$ cat config.mk
export PLATFORM = ihp-sg13g2
export DESIGN_NAME = alu_seq
export DESIGN_NICKNAME = d
export VERILOG_FILES = /design/src/rtl/alu_pkg.sv /design/src/rtl/alu_iter.sv /design/src/rtl/alu_seq.sv
export SDC_FILE = /design/constraint.sdc
export NUM_CORES = 1
export LEC_CHECK = 0
export ABC_AREA = 1
export CORE_UTILIZATION = 40
export CTS_BUF_LIST = sg13g2_buf_4 sg13g2_buf_8 sg13g2_buf_16
export CTS_CLUSTER_SIZE = 7
export DETAILED_ROUTE_END_ITERATION = 8
export DONT_BUFFER_PORTS = 1
export PLACE_DENSITY_LB_ADDON = 0.25
export SYNTH_ARGS = -nofsm -noshare
export SYNTH_HDL_FRONTEND = slang
export SYNTH_SLANG_ARGS = --single-unit
$ cat constraint.sdc
create_clock -name clk -period 3 [get_ports clk]
set_clock_uncertainty 0.2 [all_clocks]
set_input_delay 0.45 -clock clk [delete_from_list [all_inputs] [get_ports clk]]
set_output_delay 0.45 -clock clk [all_outputs]
set_load 0.01 [all_outputs]
$ cat src/rtl/alu_pkg.sv
// alu_pkg: operation encodings, flag bit indices and FSM states shared by alu_seq
package alu_pkg;
   localparam logic [7:0] OP_AND = 8'h01, OP_OR = 8'h02, OP_XOR = 8'h03, OP_NOT = 8'h04;
   localparam logic [7:0] OP_ADD = 8'h05, OP_ADDU = 8'h06, OP_ALSH = 8'h07, OP_ARSH = 8'h08;
   localparam logic [7:0] OP_SUB = 8'h09, OP_ADDC = 8'h0A, OP_MUL = 8'h0B, OP_LSH = 8'h0C;
   localparam logic [7:0] OP_MOV = 8'h0D, OP_RSH = 8'h0E, OP_SHN = 8'h0F;
   localparam logic [7:0] OP_CMP = 8'h30, OP_ADDI = 8'h50, OP_ADDUI = 8'h60, OP_MOVI = 8'h80;
   localparam logic [7:0] OP_SUBI = 8'h90, OP_CMPI = 8'hB0, OP_RSHI = 8'hE0;
   localparam int FC = 4, FL = 3, FF = 2, FZ = 1, FN = 0;
   typedef enum logic [1:0] {IDLE, MULT, SHIFT} state_t;
   function automatic logic add_ovf(input logic a, input logic b, input logic s);
      return (~a & ~b & s) | (a & b & ~s);
   endfunction
endpackage

$ cat src/rtl/alu_iter.sv
// alu_iter: iterative shift-add multiplier and one-bit-per-cycle shifter; the first step happens on start
module alu_iter #(
   parameter int WIDTH = 16,
   parameter int SHW = $clog2(WIDTH)
) (
   input  logic             clk,
   input  logic             reset_n,
   input  logic             start,
   input  logic             mul,
   input  logic             right,
   input  logic [WIDTH-1:0] a,
   input  logic [WIDTH-1:0] b,
   input  logic [SHW-1:0]   amt,
   output logic             done,
   output logic [WIDTH-1:0] res,
   output logic             hi_nz
);
   logic [2*WIDTH-1:0] acc, mcand;
   logic [WIDTH-1:0] mplier;
   logic [SHW:0] cnt;
   logic mul_q, right_q;
   always_ff @(posedge clk or negedge reset_n)
      if (!reset_n) begin
         acc <= '0;
         mcand <= '0;
         mplier <= '0;
         cnt <= '0;
         mul_q <= 1'b0;
         right_q <= 1'b0;
      end else if (start) begin
         acc <= mul ? (b[0] ? {{WIDTH{1'b0}}, a} : '0) : right ? {{WIDTH{1'b0}}, a >> 1} : {{WIDTH{1'b0}}, a} << 1;
         mcand <= {{WIDTH{1'b0}}, a} << 1;
         mplier <= b >> 1;
         cnt <= mul ? (SHW+1)'(WIDTH-1) : {1'b0, amt} - (SHW+1)'(1);
         mul_q <= mul;
         right_q <= right;
      end else if (cnt != '0) begin
         cnt <= cnt - (SHW+1)'(1);
         mcand <= mcand << 1;
         mplier <= mplier >> 1;
         acc <= mul_q ? acc + (mplier[0] ? mcand : '0) : right_q ? acc >> 1 : acc << 1;
      end
   assign done = cnt == '0;
   assign res = acc[WIDTH-1:0];
   assign hi_nz = |acc[2*WIDTH-1:WIDTH];
endmodule

$ cat src/rtl/alu_seq.sv
// alu_seq: handshaked ALU with registered result, persistent carry and iterative MUL/SHN
module alu_seq import alu_pkg::*; #(
   parameter int WIDTH = 16,
   parameter int SHW = $clog2(WIDTH)
) (
   input  logic             clk,
   input  logic             reset_n,
   input  logic             in_valid,
   output logic             in_ready,
   input  logic [WIDTH-1:0] A,
   input  logic [WIDTH-1:0] B,
   input  logic [3:0]       opcode,
   input  logic [3:0]       opext,
   output logic             out_valid,
   input  logic             out_ready,
   output logic [WIDTH-1:0] S,
   output logic [4:0]       CLFZN,
   output logic             carry_q
);
   localparam int M = WIDTH - 1;
   state_t state_q, state_d;
   logic [7:0] op;
   logic [WIDTH:0] add_r, adc_r, sub_r;
   logic [WIDTH-1:0] s_c, s_d, res;
   logic [4:0] f_c, f_d;
   logic cw, accept, out_free, load, start, is_mul, multi, done, hi_nz;
   // immediate forms fold onto their register-form encodings
   assign op = opcode == 4'h0 ? {opcode, opext} :
               opcode == OP_ADDI[7:4] ? OP_ADD :
               opcode == OP_ADDUI[7:4] ? OP_ADDU :
               opcode == OP_SUBI[7:4] ? OP_SUB :
               (opcode == OP_CMP[7:4] || opcode == OP_CMPI[7:4]) ? OP_CMP :
               opcode == OP_MOVI[7:4] ? OP_MOV :
               opcode == OP_RSHI[7:4] ? OP_RSH : 8'h00;
   assign add_r = {1'b0, A} + {1'b0, B};
   assign adc_r = add_r + {{WIDTH{1'b0}}, carry_q};
   assign sub_r = {1'b0, A} - {1'b0, B};
   assign is_mul = op == OP_MUL;
   assign multi = is_mul | (op == OP_SHN & |B[SHW-1:0]);
   assign out_free = ~out_valid | out_ready;
   assign in_ready = state_q == IDLE & out_free;
   assign accept = in_valid & in_ready;
   always_comb begin
      s_c = '0;
      f_c = '0;
      cw = 1'b0;
      case (op)
         OP_ADD: begin
            s_c = add_r[M:0];
            f_c[FC] = add_r[WIDTH];
            f_c[FF] = add_ovf(A[M], B[M], add_r[M]);
            cw = 1'b1;
         end
         OP_ADDC: begin
            s_c = adc_r[M:0];
            f_c[FC] = adc_r[WIDTH];
            f_c[FF] = add_ovf(A[M], B[M], adc_r[M]);
            cw = 1'b1;
         end
         OP_ADDU: begin
            s_c = add_r[M:0];
            f_c[FC] = add_r[WIDTH];
            f_c[FF] = add_r[WIDTH];
            cw = 1'b1;
         end
         OP_SUB: begin
            s_c = sub_r[M:0];
            f_c[FC] = sub_r[WIDTH];
            f_c[FF] = (A[M] != B[M]) & (sub_r[M] == B[M]);
            cw = 1'b1;
         end
         OP_CMP: f_c = {1'b0, A > B, 1'b0, A == B, $signed(A) > $signed(B)};
         OP_AND: s_c = A & B;
         OP_OR: s_c = A | B;
         OP_XOR: s_c = A ^ B;
         OP_NOT: s_c = ~A;
         OP_LSH, OP_ALSH: s_c = A << 1;
         OP_RSH: s_c = A >> 1;
         OP_ARSH: s_c = {A[M], A[M:1]};
         OP_MOV, OP_SHN: s_c = A;
         default: ;
      endcase
   end
   always_comb begin
      state_d = state_q;
      start = 1'b0;
      load = 1'b0;
      s_d = s_c;
      f_d = f_c;
      case (state_q)
         IDLE: if (accept) begin
            start = multi;
            load = ~multi;
            state_d = multi ? (is_mul ? MULT : SHIFT) : IDLE;
         end
         default: if (done & out_free) begin
            load = 1'b1;
            s_d = res;
            f_d = {state_q == MULT & hi_nz, 4'b0};
            state_d = IDLE;
         end
      endcase
   end
   always_ff @(posedge clk or negedge reset_n)
      if (!reset_n) state_q <= IDLE;
      else state_q <= state_d;
   always_ff @(posedge clk or negedge reset_n)
      if (!reset_n) begin
         S <= '0;
         CLFZN <= '0;
         out_valid <= 1'b0;
         carry_q <= 1'b0;
      end else begin
         if (load) begin
            S <= s_d;
            CLFZN <= f_d;
         end
         out_valid <= load | (out_valid & ~out_ready);
         if (accept & cw) carry_q <= f_c[FC];
      end
   alu_iter #(.WIDTH(WIDTH), .SHW(SHW)) u_iter (
      .clk(clk), .reset_n(reset_n), .start(start), .mul(is_mul), .right(B[M]),
      .a(A), .b(B), .amt(B[SHW-1:0]), .done(done), .res(res), .hi_nz(hi_nz)
   );
endmodule

# After elaboration in Yosys (flattened, before gate mapping)
# Cells that the tools add are included.
# Widths: inputs -> output; s select.
dict set report word_totals {
  inputBits 44
  reg_bits 112
  out_inout_bits 24
}
dict set report classes {
  bitwise 30
  n_eq_ne 28
  n_reduce_logical 14
  order_cmp 2
  n_addsub 6
  muxes 42
}
# op count
set ops {}
lappend ops {{$mux 32} 8}
lappend ops {{$pmux 16 s11} 1}
lappend ops {{$mux 16} 5}
lappend ops {{$eq 8x4->1 const B} 8}
lappend ops {{$add 32x32->32} 1}
lappend ops {{$eq 8x3->1 const B} 4}
lappend ops {{$gt 16x16->1} 2}
lappend ops {{$mux 5} 5}
lappend ops {{$mux 6} 4}
lappend ops {{$add 16x16->17} 1}
lappend ops {{$add 17x1->17} 1}
lappend ops {{$mux 17} 1}
lappend ops {{$sub 16x16->17} 1}
lappend ops {{$and 16x16->16} 1}
lappend ops {{$eq 16x16->1} 1}
lappend ops {{$eq 4x4->1 const B} 4}
lappend ops {{$eq 8x2->1 const B} 2}
lappend ops {{$not 16->16} 1}
lappend ops {{$or 16x16->16} 1}
lappend ops {{$reduce_or 16->1} 1}
lappend ops {{$xor 16x16->16} 1}
lappend ops {{$and 1x1->1} 14}
lappend ops {{$mux 2} 6}
lappend ops {{$eq 4x3->1 const B} 2}
lappend ops {{25 further kinds} 46}

# Depth between registers and ports, before layout
# Gate-level depths: netlist of run 1.
dict set report logic_depth {
  depth_word 15
  depth_mapped 36
}

# By module
# From an unflattened synthesis of run 1, not the netlist that was laid out.
dict set report hier_totals {
  cells_unflattened 1576
  hier_area_um2 17850.1
}
# mod n_inst seq_area_each_um2 area_per_inst_um2 cells_each
set modules_own_cells {}
lappend modules_own_cells {alu_iter 1 4164.0 10992.2 878}
lappend modules_own_cells {alu_seq 1 1224.7 6857.9 698}

# Worst setup path after synthesis of run 1
# OpenSTA, ideal clock, no wires.
dict set report synth_timing {
  path_type {input to register}
  startpoint {in A[1]}
  endpoint {reg CLFZN[2]}
  setup_slack_ps 179
  setup_ps 118
  path_stages 30
  arrival_time_ps 2503
  required_time_ps 2682
  cell_sequence {buf_16 xnor2_1 o21ai_1 nand2_1 o21ai_1 a21o_2 xnor2_1 inv_2 nor2_2 inv_2 nor2_2 nor2b_2 inv_2 nor2_2 and2_2 nand2_2 nor2_2 nand2_2 nor2_2 nand2_2 inv_4 nand2_2 inv_2 nand2_2 nand2_2 nand2_2 nand3_1 nand3_1 nand2_1 nand2_2}
}
dict set report synth_between {
  elab_chain_cells 8
}
# element line_no
set synth_lines {}
lappend synth_lines {{start: declaration} alu_seq.sv:10} ;# input logic [WIDTH-1:0] A,
lappend synth_lines {{$add 16x16->17} alu_seq.sv:35} ;# assign add_r = {1'b0, A} + {1'b0, B};
lappend synth_lines {{$add 17x1->17} alu_seq.sv:36} ;# assign adc_r = add_r + {{WIDTH{1'b0}}, carry_q};
lappend synth_lines {{$not 1->1} alu_pkg.sv:12} ;# return (~a & ~b & s) | (a & b & ~s);
lappend synth_lines {{$and 1x1->1} alu_pkg.sv:12}
lappend synth_lines {{$or 1x1->1} alu_pkg.sv:12}
lappend synth_lines {{$pmux 1 s4 (*)} alu_seq.sv:47} ;# case (op)
lappend synth_lines {{$mux 5} alu_seq.sv:96} ;# default: if (done & out_free) begin
lappend synth_lines {{$mux 5 (*)} alu_seq.sv:90} ;# case (state_q)
lappend synth_lines {{end signal: assignment} alu_seq.sv:110} ;# CLFZN <= '0;
lappend synth_lines {{end signal: assignment} alu_seq.sv:116} ;# CLFZN <= f_d;
lappend synth_lines {{end: declaration} alu_seq.sv:17} ;# output logic [4:0] CLFZN,
# Mark *: on every way between the ends. The rest lies on a longest branch, timed or not.
# A chain may end at the register's enable or synchronous reset.

# Worst setup path in the final report of run 1
dict set report layout_timing {
  startpoint {reg u_iter.mplier[0]}
  endpoint {reg u_iter.acc[31]}
}
dict set report layout_between {
  elab_chain_cells 5
}
# element line_no
set layout_lines {}
lappend layout_lines {{start: declaration} alu_iter.sv:19} ;# logic [WIDTH-1:0] mplier;
lappend layout_lines {{start signal: assignment} alu_iter.sv:33} ;# mplier <= b >> 1;
lappend layout_lines {{start signal: assignment} alu_iter.sv:40} ;# mplier <= mplier >> 1;
lappend layout_lines {{$mux 32} alu_iter.sv:41} ;# acc <= mul_q ? acc + (mplier[0] ? mcand : '0) : right_q ? acc >> 1 : acc << 1;
lappend layout_lines {{$add 32x32->32} alu_iter.sv:41}
lappend layout_lines {{$mux 32} alu_iter.sv:41}
lappend layout_lines {{$mux 32} alu_iter.sv:37} ;# end else if (cnt != '0) begin
lappend layout_lines {{$mux 32} alu_iter.sv:30} ;# end else if (start) begin
lappend layout_lines {{end signal: assignment} alu_iter.sv:31} ;# acc <= mul ? (b[0] ? {{WIDTH{1'b0}}, a} : '0) : right ? {{WIDTH{1'b0}}, a >> 1} : {{WIDTH{1'b0}}, a} << 1;
lappend layout_lines {{end signal: assignment} alu_iter.sv:41}
lappend layout_lines {{end: declaration} alu_iter.sv:18} ;# logic [2*WIDTH-1:0] acc, mcand;
# Every way passes these cells. The select of a mux whose other input is x is not followed.

==> run metrics, run 1 <==
fmax=about 0.36 GHz; Startpoint Class=register; n_diodes=0; period utilization=just over 90%; port bufs=0; Die ar.=approximately 60000 um2; area leader, netlist=dfrbpq_1; RSZ-0062 raised after global routing=yes; vias per inst=~6.7; Pwr per Cell Area=305 nW/um2; Peak VDD IR=8.92 mV; clk buf depth=2; Area Growth Syn to Fin=4.45%; Die Height=about 250 um; Largest stage delay, worst path=between 0.2 and 0.25 ns; Post-Route WL=about 46000 um; die width=246 um; Slowest-stage cell, CP=dfrbpq_2; Fin. Hold Viols=0; Root Buffer=buf_8; fin crit period=between 2 and 3 ns; average size of a mapped cell=11.7 um2; largest cells by area after synthesis=dfrbpq_1 (30%), o21ai_1 (13%), nand2_1 (8.4%); max_slew headroom=between 80% and 90%; final instance area=18600 um2; Crit path top cell by count=nand2_2; first drt pass iteration count=5; Post-Synthesis Cells=roughly 1.5k; initial DRC count=639; largest net degree at the start of global routing=~110; post-route total power=roughly 5700 uW; core area=around 44000 um2; Worst-path clk slew=approximately 0.030 ns; post-synthesis sequential area ratio=roughly 30%; crit path to=u_iter.acc[31]; Critical Path Start=u_iter.mplier[0]; Reg2Reg Depth=36; HPWL after DPL=approximately 36000 um; Num CTS Buffers=17; crit-path max FO=5; Syn Nets=1567; first-pass GRT wire length=approximately 70000 um; tap cells=0; status=finished, violations left; initial core utilization=approximately two fifths; Final Net Count=1625; Critical Path RT=~3 ns; GRT overflow=0; element type at the critical path end=register; post-route setup slack=around 0.21 ns; worst path arrival time=~2.8 ns; row count=55; top-area cell type share of the netlist area=30.3%; dpl cell area=17600 um2; Clock Latency Late Sink=between 0.3 and 0.4 ns; GRT Total Usage=between 9 and 10%; MaxCap Viol Count=0; reg2reg setup slack=0.21 ns; H-tree level count=4; CTS tree=built; pins over their fanout limit=1; leak pwr=between 1.5 and 2 uW; crit path kind=register to register; setup TNS=0 ns; io pins=68; Yosys reg bits=110; RR Endpoint=u_iter.acc[31]; via count=10.6k; RePlAce Congestion=~0.50; Least-Margin Pin Slew=around 0.33 ns; Setup violations, final=0; worst r2r src=u_iter.mplier[0]; share of cells above drive strength 1=a little under 9%; initial antenna violation count=0; Synth Cell Area=around 18000 um2; Final Max Slew Viols=0; YS warnings=1; drt wl/cell=roughly 29 um; final routed DRC violation total=0; Hold Crit Class=primary input to async pin; failing checks=fanout limit; setup slack at placement=-0.0141 ns; post-route ant nets=0; synth unique cells=36; clock sinks=110; number of global-route vias before repair=10.2k
[Yosys cell counts (all sizes together)]
| master | n |
|---|---|
| a21o | 6 |
| a21oi | 80 |
| a221oi | 20 |
| a22oi | 64 |
| and2 | 5 |
| and3 | 6 |
| and4 | 1 |
| buf | 86 |
| dfrbpq | 110 |
| inv | 236 |
| mux2 | 1 |
| nand2 | 255 |
| nand2b | 26 |
| nand3 | 88 |
| nand3b | 4 |
| nand4 | 20 |
| nor2 | 144 |
| nor2b | 13 |
| nor3 | 36 |
| nor4 | 15 |
| o21ai | 261 |
| xnor2 | 35 |
| xor2 | 11 |
[sequential cells by signal (all words and copies together) (netlist names)]
name,flops
u_iter.acc,32
u_iter.mcand,31
S,16
u_iter.mplier,15
CLFZN,5
u_iter.cnt,5
state_q,2
carry_q,1
out_valid,1
u_iter.mul_q,1
u_iter.right_q,1
[stage by stage]
| step | hold WS, ns | std cells | utilization (%) |
|---|---|---|---|
| global placement | 0.0755 | 1544 | 40.3 |
| detailed placement | 0.0795 | 1544 | 40.3 |
| floorplan | 0.0667 | 1523 | - |
| finish | 0.0528 | 1581 | 42.5 |
| global route | 0.0390 | 1581 | 42.5 |
| CTS | 0.0361 | 1564 | 42.1 |
[cell families (layout without fill, tap and decap cells)]
family	after synthesis	in the layout	share of synthesized area [%]
AND/OR/NAND/NOR	613	613	29.0
AO/OA/AOI/OAI	431	431	23.6
buffers and inverters	322	380	13.2
flip-flops	110	110	30.3
XOR/XNOR	46	46	3.76
multiplexers	1	1	0.102
[layer usage]
metal,routed length [um],GRT usage [%],vias to the layer above
Metal5,72,0,-
Metal4,2730,0.287,8
Metal3,22800,17.7,407
Metal2,20800,22.3,4929
Metal1,-,-,5259
[layout by cell type, fill, tap and decap left out, types with 20 or more instances in the layout]
cell,netlist,routed
o21ai_1,261,261
inv_1,217,219
nand2_1,205,192
nor2_1,135,135
buf_1,60,108
dfrbpq_1,110,107
nand3_1,88,88
a21oi_1,74,74
a22oi_1,64,64
nand2_2,50,63
nor3_1,36,36
xnor2_1,35,35
nand2b_1,26,26
a221oi_1,20,20
nand4_1,20,20
[worst min-delay path by stage]
| stage | startpoint | end | slack, ns | cells past startpoint |
|---|---|---|---|---|
| 2_1_floorplan | u_iter.mcand[16] | u_iter.mcand[17] | 0.07 | 2 |
| 3_3_place_gp | u_iter.mcand[25] | u_iter.mcand[26] | 0.08 | 2 |
| 3_5_place_dp | u_iter.mcand[21] | u_iter.mcand[22] | 0.08 | 2 |
| 4_1_cts | B[3] | u_iter.mplier[2] | 0.04 | 2 |
| 5_1_grt | B[5] | u_iter.mplier[4] | 0.04 | 2 |
| 6_report | reset_n | CLFZN[0] | 0.05 | 0 |
[timing repair]
| item | CTS | global route |
|---|---|---|
| setup endpoints to repair | 0 | 6 |
| endpoints found under the hold margin | 1 | 0 |
| hold buffers | 1 | 0 |
| gates resized for setup | 0 | 16 |
| setup buffers | 0 | 17 |
[where the power goes]
group / internal (uW) / switching (uW) / total (uW)
logic: 553 / 1120 / 1670
clock network: 802 / 469 / 1270
registers: 2510 / 198 / 2710
total: 3870 / 1790 / 5660
[cell type report]
class / count / area (um2)
clock buffers: 17 / 749
flip-flops and latches: 110 / 5390
fillers: 2821 / 25100
repair buffers: 125 / 985
inverters: 236 / 1340
multi-input cells: 1091 / 10100
clock inverters: 2 / 10.9
[critical path: cells and delay by family, from the launching register on]
kind	cells	cell delay, ns
buffers and inverters	2	0.12
DFF	1	0.21
and+or+nand+nor	34	2.15
(Power assumes the default switching activity.)
==> inputs of run 2 (changes only) <==
--- a/config.mk
+++ b/config.mk
@@ -12,6 +12,7 @@
 export DETAILED_ROUTE_END_ITERATION = 8
 export DONT_BUFFER_PORTS = 1
 export PLACE_DENSITY_LB_ADDON = 0.25
+export REMOVE_ABC_BUFFERS = 1
 export SYNTH_ARGS = -nofsm -noshare
 export SYNTH_HDL_FRONTEND = slang
 export SYNTH_SLANG_ARGS = --single-unit
==> run 2 against run 1 <==
  * The flow still finishes with violations (fanout limit)
  * Largest cell class unchanged
  * Critical endpoint is now S[13]
  * Critical path depth shrank 11
  * Critical path type is now primary input to register
  * Largest power group unchanged
  * Fmax is 2.0% lower
  * Global-route usage about the same
==> run metrics, run 2 (synthesized netlist as in run 1, its figures left out) <==
status=finished, violations left; failing checks=fanout limit; Clock Latency Late Sink=between 0.3 and 0.4 ns; Post-Route WL=46200 um; element type at the critical path end=register; hold depth=1; commonest non-fill, non-tap cell in the layout=o21ai_1; fin crit period=between 2 and 3 ns; Pwr per Cell Area=slightly above 300 nW/um2; Critical Path RT=2.98 ns; Root Buffer=buf_8; clk buf depth=2; Setup violations, final=0; setup TNS=0 ns; biggest regs=u_iter.acc: 32 flops, u_iter.mcand: 31 flops, S: 16 flops; HP Start=B[0]; pins over their fanout limit=1; crit-path max FO=7; crit path kind=primary input to register; Worst-path clk slew=roughly 0.030 ns; initial DRC count=between 600 and 700; Hold Buf Count CTS=0; tap cells=0; reg2reg setup slack=0.23 ns; grt peak-use layer=Metal2; Peak VDD IR=8.72 mV; Metal2 GRT Util=approximately 23%; Reg2Reg Depth=34; Die ar.=between 60000 and 70000 um2; clock sinks=between 100 and 150; GRT Total Usage=under 10%; RSZ-0062 raised after global routing=yes; Largest Register=u_iter.acc; share of cells above drive strength 1=under 10%; HPWL after DPL=between 30000 and 40000 um; number of global-route vias before repair=approximately 10k; Crit path top cell by count=nand3_1; post-route total power=5640 uW; n_diodes=0; Final Max Slew Viols=0; port bufs=0; commonest cells after routing, fill and taps aside=o21ai_1 (261), inv_1 (218), nand2_1 (193), nor2_1 (133), dfrbpq_1 (109); Metal3 Use GR=17.5%; first drt pass iteration count=5; first-pass GRT wire length=70200 um; Largest stage delay, worst path=about 0.21 ns; worst r2r src=u_iter.mcand[2]; via count=around 10k; hold endpoint=u_iter.cnt[0]; Hold Crit Class=primary input to register; post-route ant nets=0; row count=55; Startpoint Class=primary input; core area=about 44000 um2; worst path arrival time=2.83 ns; period utilization=a little over nine tenths; dpl cell area=roughly 18000 um2; final instance area=~19000 um2; fmax=0.351 GHz; largest net degree at the start of global routing=about 110; Final Net Count=1621; WHS=between 0.02 and 0.03 ns; max reg flops=32; initial core utilization=between 40% and 50%; drt wl/cell=a little under 30 um; RePlAce Congestion=0.508; Slowest-stage cell, CP=nand4_1; Fin. Hold Viols=0; Area Growth Syn to Fin=4.08%; Die Height=approximately 250 um; max_slew headroom=a little under nine tenths; MaxCap Viol Count=0; CTS tree=built; leak pwr=between 1.5 and 2 uW; GRT overflow=0; H-tree level count=4; Metal4 global-route usage=less than 1%; io pins=68; RR Endpoint=u_iter.acc[30]; initial antenna violation count=0; final routed DRC violation total=0; die width=around 250 um; Least-Margin Pin Slew=approximately 0.34 ns; vias per inst=approximately 6.7; Num CTS Buffers=17
[run 2: changes by cell type in the layout (fill, tap and decap cells not counted), sizes merged]
| cell | previous run | this run |
|---|---|---|
| buf | 141 | 138 |
| dlygate4sd3 | 1 | 0 |
[run 2: what timing repair did]
item,4_1_cts,5_1_grt
endpoints found under the setup margin,0,12
setup buffers,0,15
gates resized for setup,0,18
[run 2: stage by stage]
| step | worst slack [ns] | util, % | cells |
|---|---|---|---|
| finish | 0.154 | 42.3 | 1577 |
| global route | -0.0284 | 42.3 | 1577 |
| CTS | 0.0843 | 42.0 | 1562 |
| detailed placement | -0.0443 | 40.2 | 1543 |
| global placement | -0.00434 | 40.2 | 1543 |
| floorplan | -1.14 | - | 1437 |
[run 2: power breakdown]
group	switching [uW]	internal, uW
Sequential	207	2510
Clock	464	802
Combinational	1110	545
[run 2: routing by layer]
metal | routed length, um | share of wire (%)
Metal2 | 21500 | 46
Metal3 | 22300 | 48
Metal4 | 2430 | 5.2
Metal5 | 75 | 0.16
[run 2: final cells by class]
cell class / count / area (um2)
flip-flops and latches: 110 / 5390
multi-input cells: 1091 / 10100
fillers: 2892 / 25200
repair buffers: 121 / 918
clock buffers: 17 / 749
inverters: 236 / 1340
clock inverters: 2 / 10.9
[run 2: worst max path at each step]
stage / from / end / depth (start not counted)
detailed placement: A[1] / carry_q / 25
finish: B[1] / S[13] / 25
global route: u_iter.mplier[0] / u_iter.acc[31] / 35
floorplan: opcode[0] / u_iter.acc[10] / 14
CTS: u_iter.mplier[0] / u_iter.acc[30] / 34
global placement: A[2] / CLFZN[2] / 29
[run 2: critical path: cells and delay by family]
kind            cells  cell delay (ns)
simple gates       14             1.34
xor+xnor            2             0.28
compound gates      7             0.68
buf+inv             2             0.07
==> inputs of run 3 (changes only) <==
--- a/config.mk
+++ b/config.mk
@@ -6,12 +6,14 @@
 export NUM_CORES = 1
 export LEC_CHECK = 0
 export ABC_AREA = 1
+export CORE_MARGIN = 20
 export CORE_UTILIZATION = 40
 export CTS_BUF_LIST = sg13g2_buf_4 sg13g2_buf_8 sg13g2_buf_16
 export CTS_CLUSTER_SIZE = 7
 export DETAILED_ROUTE_END_ITERATION = 8
 export DONT_BUFFER_PORTS = 1
 export PLACE_DENSITY_LB_ADDON = 0.25
+export RECOVER_POWER = 100
 export REMOVE_ABC_BUFFERS = 1
 export SYNTH_ARGS = -nofsm -noshare
 export SYNTH_HDL_FRONTEND = slang
==> run 3 against run 2 <==
  * The run still ends with fanout limit unresolved
  * Largest power group unchanged
  * Highest routed layer unchanged
  * Setup slack about the same
  * Sequential share of layout area is 0.17 points lower
  * Global-route usage shrank 0.19 points
==> run metrics, run 3 (synthesized netlist as in run 1, its figures left out) <==
share of cells above drive strength 1=8.50%; dpl cell area=between 15000 and 20000 um2; status=finished, violations left; Critical Path RT=around 3 ns; fin crit period=around 2.8 ns; clk buf depth=2; Final Max Slew Viols=0; period utilization=between 90% and 100%; largest net degree at the start of global routing=roughly 110; initial core utilization=around 41%; leak pwr=about 1.6 uW; Worst-path clk slew=about 0.030 ns; biggest regs=u_iter.acc: 32 flops, u_iter.mcand: 31 flops, S: 16 flops; Largest Register=u_iter.acc; number of global-route vias before repair=around 10k; RePlAce Congestion=approximately 0.53; tap cells=0; Startpoint Class=register; Largest stage delay, worst path=roughly 0.2 ns; commonest cells after routing, fill and taps aside=o21ai_1 (261), inv_1 (219), nand2_1 (193), nor2_1 (136), buf_1 (119); Setup violations, final=0; crit-path max FO=3; failing checks=fanout limit; Clock Latency Late Sink=roughly 0.31 ns; Final Net Count=about 1.6k; Post-Route WL=46800 um; post-route ant nets=0; row count=55; initial DRC count=slightly above 700; die width=~250 um; initial antenna violation count=0; Crit path top cell by count=nand2_2; setup slack at placement=-0.0465 ns; H-tree level count=4; drt wl/cell=approximately 29 um; max_slew headroom=between 80% and 90%; max reg flops=32; RSZ-0062 raised after global routing=yes; Pwr per Cell Area=approximately 310 nW/um2; CTS tree=built; crit path kind=register to register; Fin. Hold Viols=0; Die ar.=62900 um2; Die Height=251 um; port bufs=0; Peak VDD IR=about 8.7 mV; final instance area=about 19000 um2; GRT Total Usage=between 9 and 10%; post-route setup slack=~0.15 ns; commonest non-fill, non-tap cell in the layout=o21ai_1; first-pass GRT wire length=70800 um; Num CTS Buffers=17; fmax=about 0.35 GHz; pins over their fanout limit=1; Slowest-stage cell, CP=dfrbpq_1; via count=10.7k; final routed DRC violation total=0; Area Growth Syn to Fin=4.74%; n_diodes=0; GRT overflow=0; vias per inst=around 6.7; clock sinks=between 100 and 150; io pins=68; HPWL after DPL=roughly 36000 um; Least-Margin Pin Slew=roughly 0.43 ns; worst path arrival time=2.84 ns; Root Buffer=buf_8; element type at the critical path end=register; core area=between 40000 and 50000 um2; MaxCap Viol Count=0; Hold Crit Class=primary input to register; first drt pass iteration count=5
-- run 3: changes by cell type in the layout (fill, tap and decap cells not counted), moves of 2 or more --
cell    before  now
nor2_1     133  136
nor3_2       0    2
nor3_1      36   34
buf_2       18    9
buf_8        1    3
buf_1      102  119
nor2_2      11    8
-- run 3: what timing repair did --
item / CTS / global route
setup endpoints to repair: 0 / 6
setup buffers: 0 / 23
hold buffers: 0 / 0
gates resized for setup: 0 / 22
-- run 3: where the power goes --
part,switching [uW],internal [uW]
combinational,1120,572
sequential,206,2510
clock,480,802
-- run 3: per-stage QoR --
step	total power (uW)	cells	hold slack [ns]	util, %	setup TNS, ns
after detailed placement	4390	1546	0.0810	40.3	-0.157
after floorplan	3790	1437	0.0679	-	-63.49
final	5690	1588	0.0292	42.6	0
after CTS	5680	1565	0.00679	42.0	0
after global routing	6020	1588	0.00909	42.6	-0.125
after global placement	4370	1546	0.0744	40.3	0
-- run 3: layout make-up --
type	count	area, um2
Clock buffer	17	749
Timing Repair Buffer	132	1020
Sequential cell	110	5390
Inverter	236	1340
Fill cell	2881	25100
Clock inverter	2	10.9
Multi-Input combinational cell	1091	10100
-- run 3: worst paths after layout --
kind / startpoint / end / slack, ns / cells past startpoint
min in group asynchronous: reset_n / u_iter.mcand[29] / 0.06 / 0
hold / removal: B[0] / u_iter.cnt[0] / 0.03 / 1
setup reg to reg: u_iter.acc[1] / u_iter.acc[31] / 0.15 / 35
hold reg to reg: u_iter.mcand[28] / u_iter.mcand[29] / 0.09 / 2
max in group asynchronous: reset_n / S[15] / 2.44 / 0
setup / recovery: u_iter.acc[1] / u_iter.acc[31] / 0.15 / 35
-- run 3: critical path, delay by kind of cell (launching register included) --
family,cells,cell delay [ns]
flip-flops,1,0.20
AND/OR/NAND/NOR,34,2.16
AO/OA/AOI/OAI,1,0.20
-- run 3: per-layer routing --
metal / wire, um / GRT usage [%] / share of wire [%] / vias up
Metal3: 21700 / 16.6 / 46 / 440
Metal5: 91 / 0 / 0.19 / -
Metal4: 3190 / 0.607 / 6.8 / 15
Metal1: - / - / - / 5274
Metal2: 21800 / 22.7 / 47 / 4940
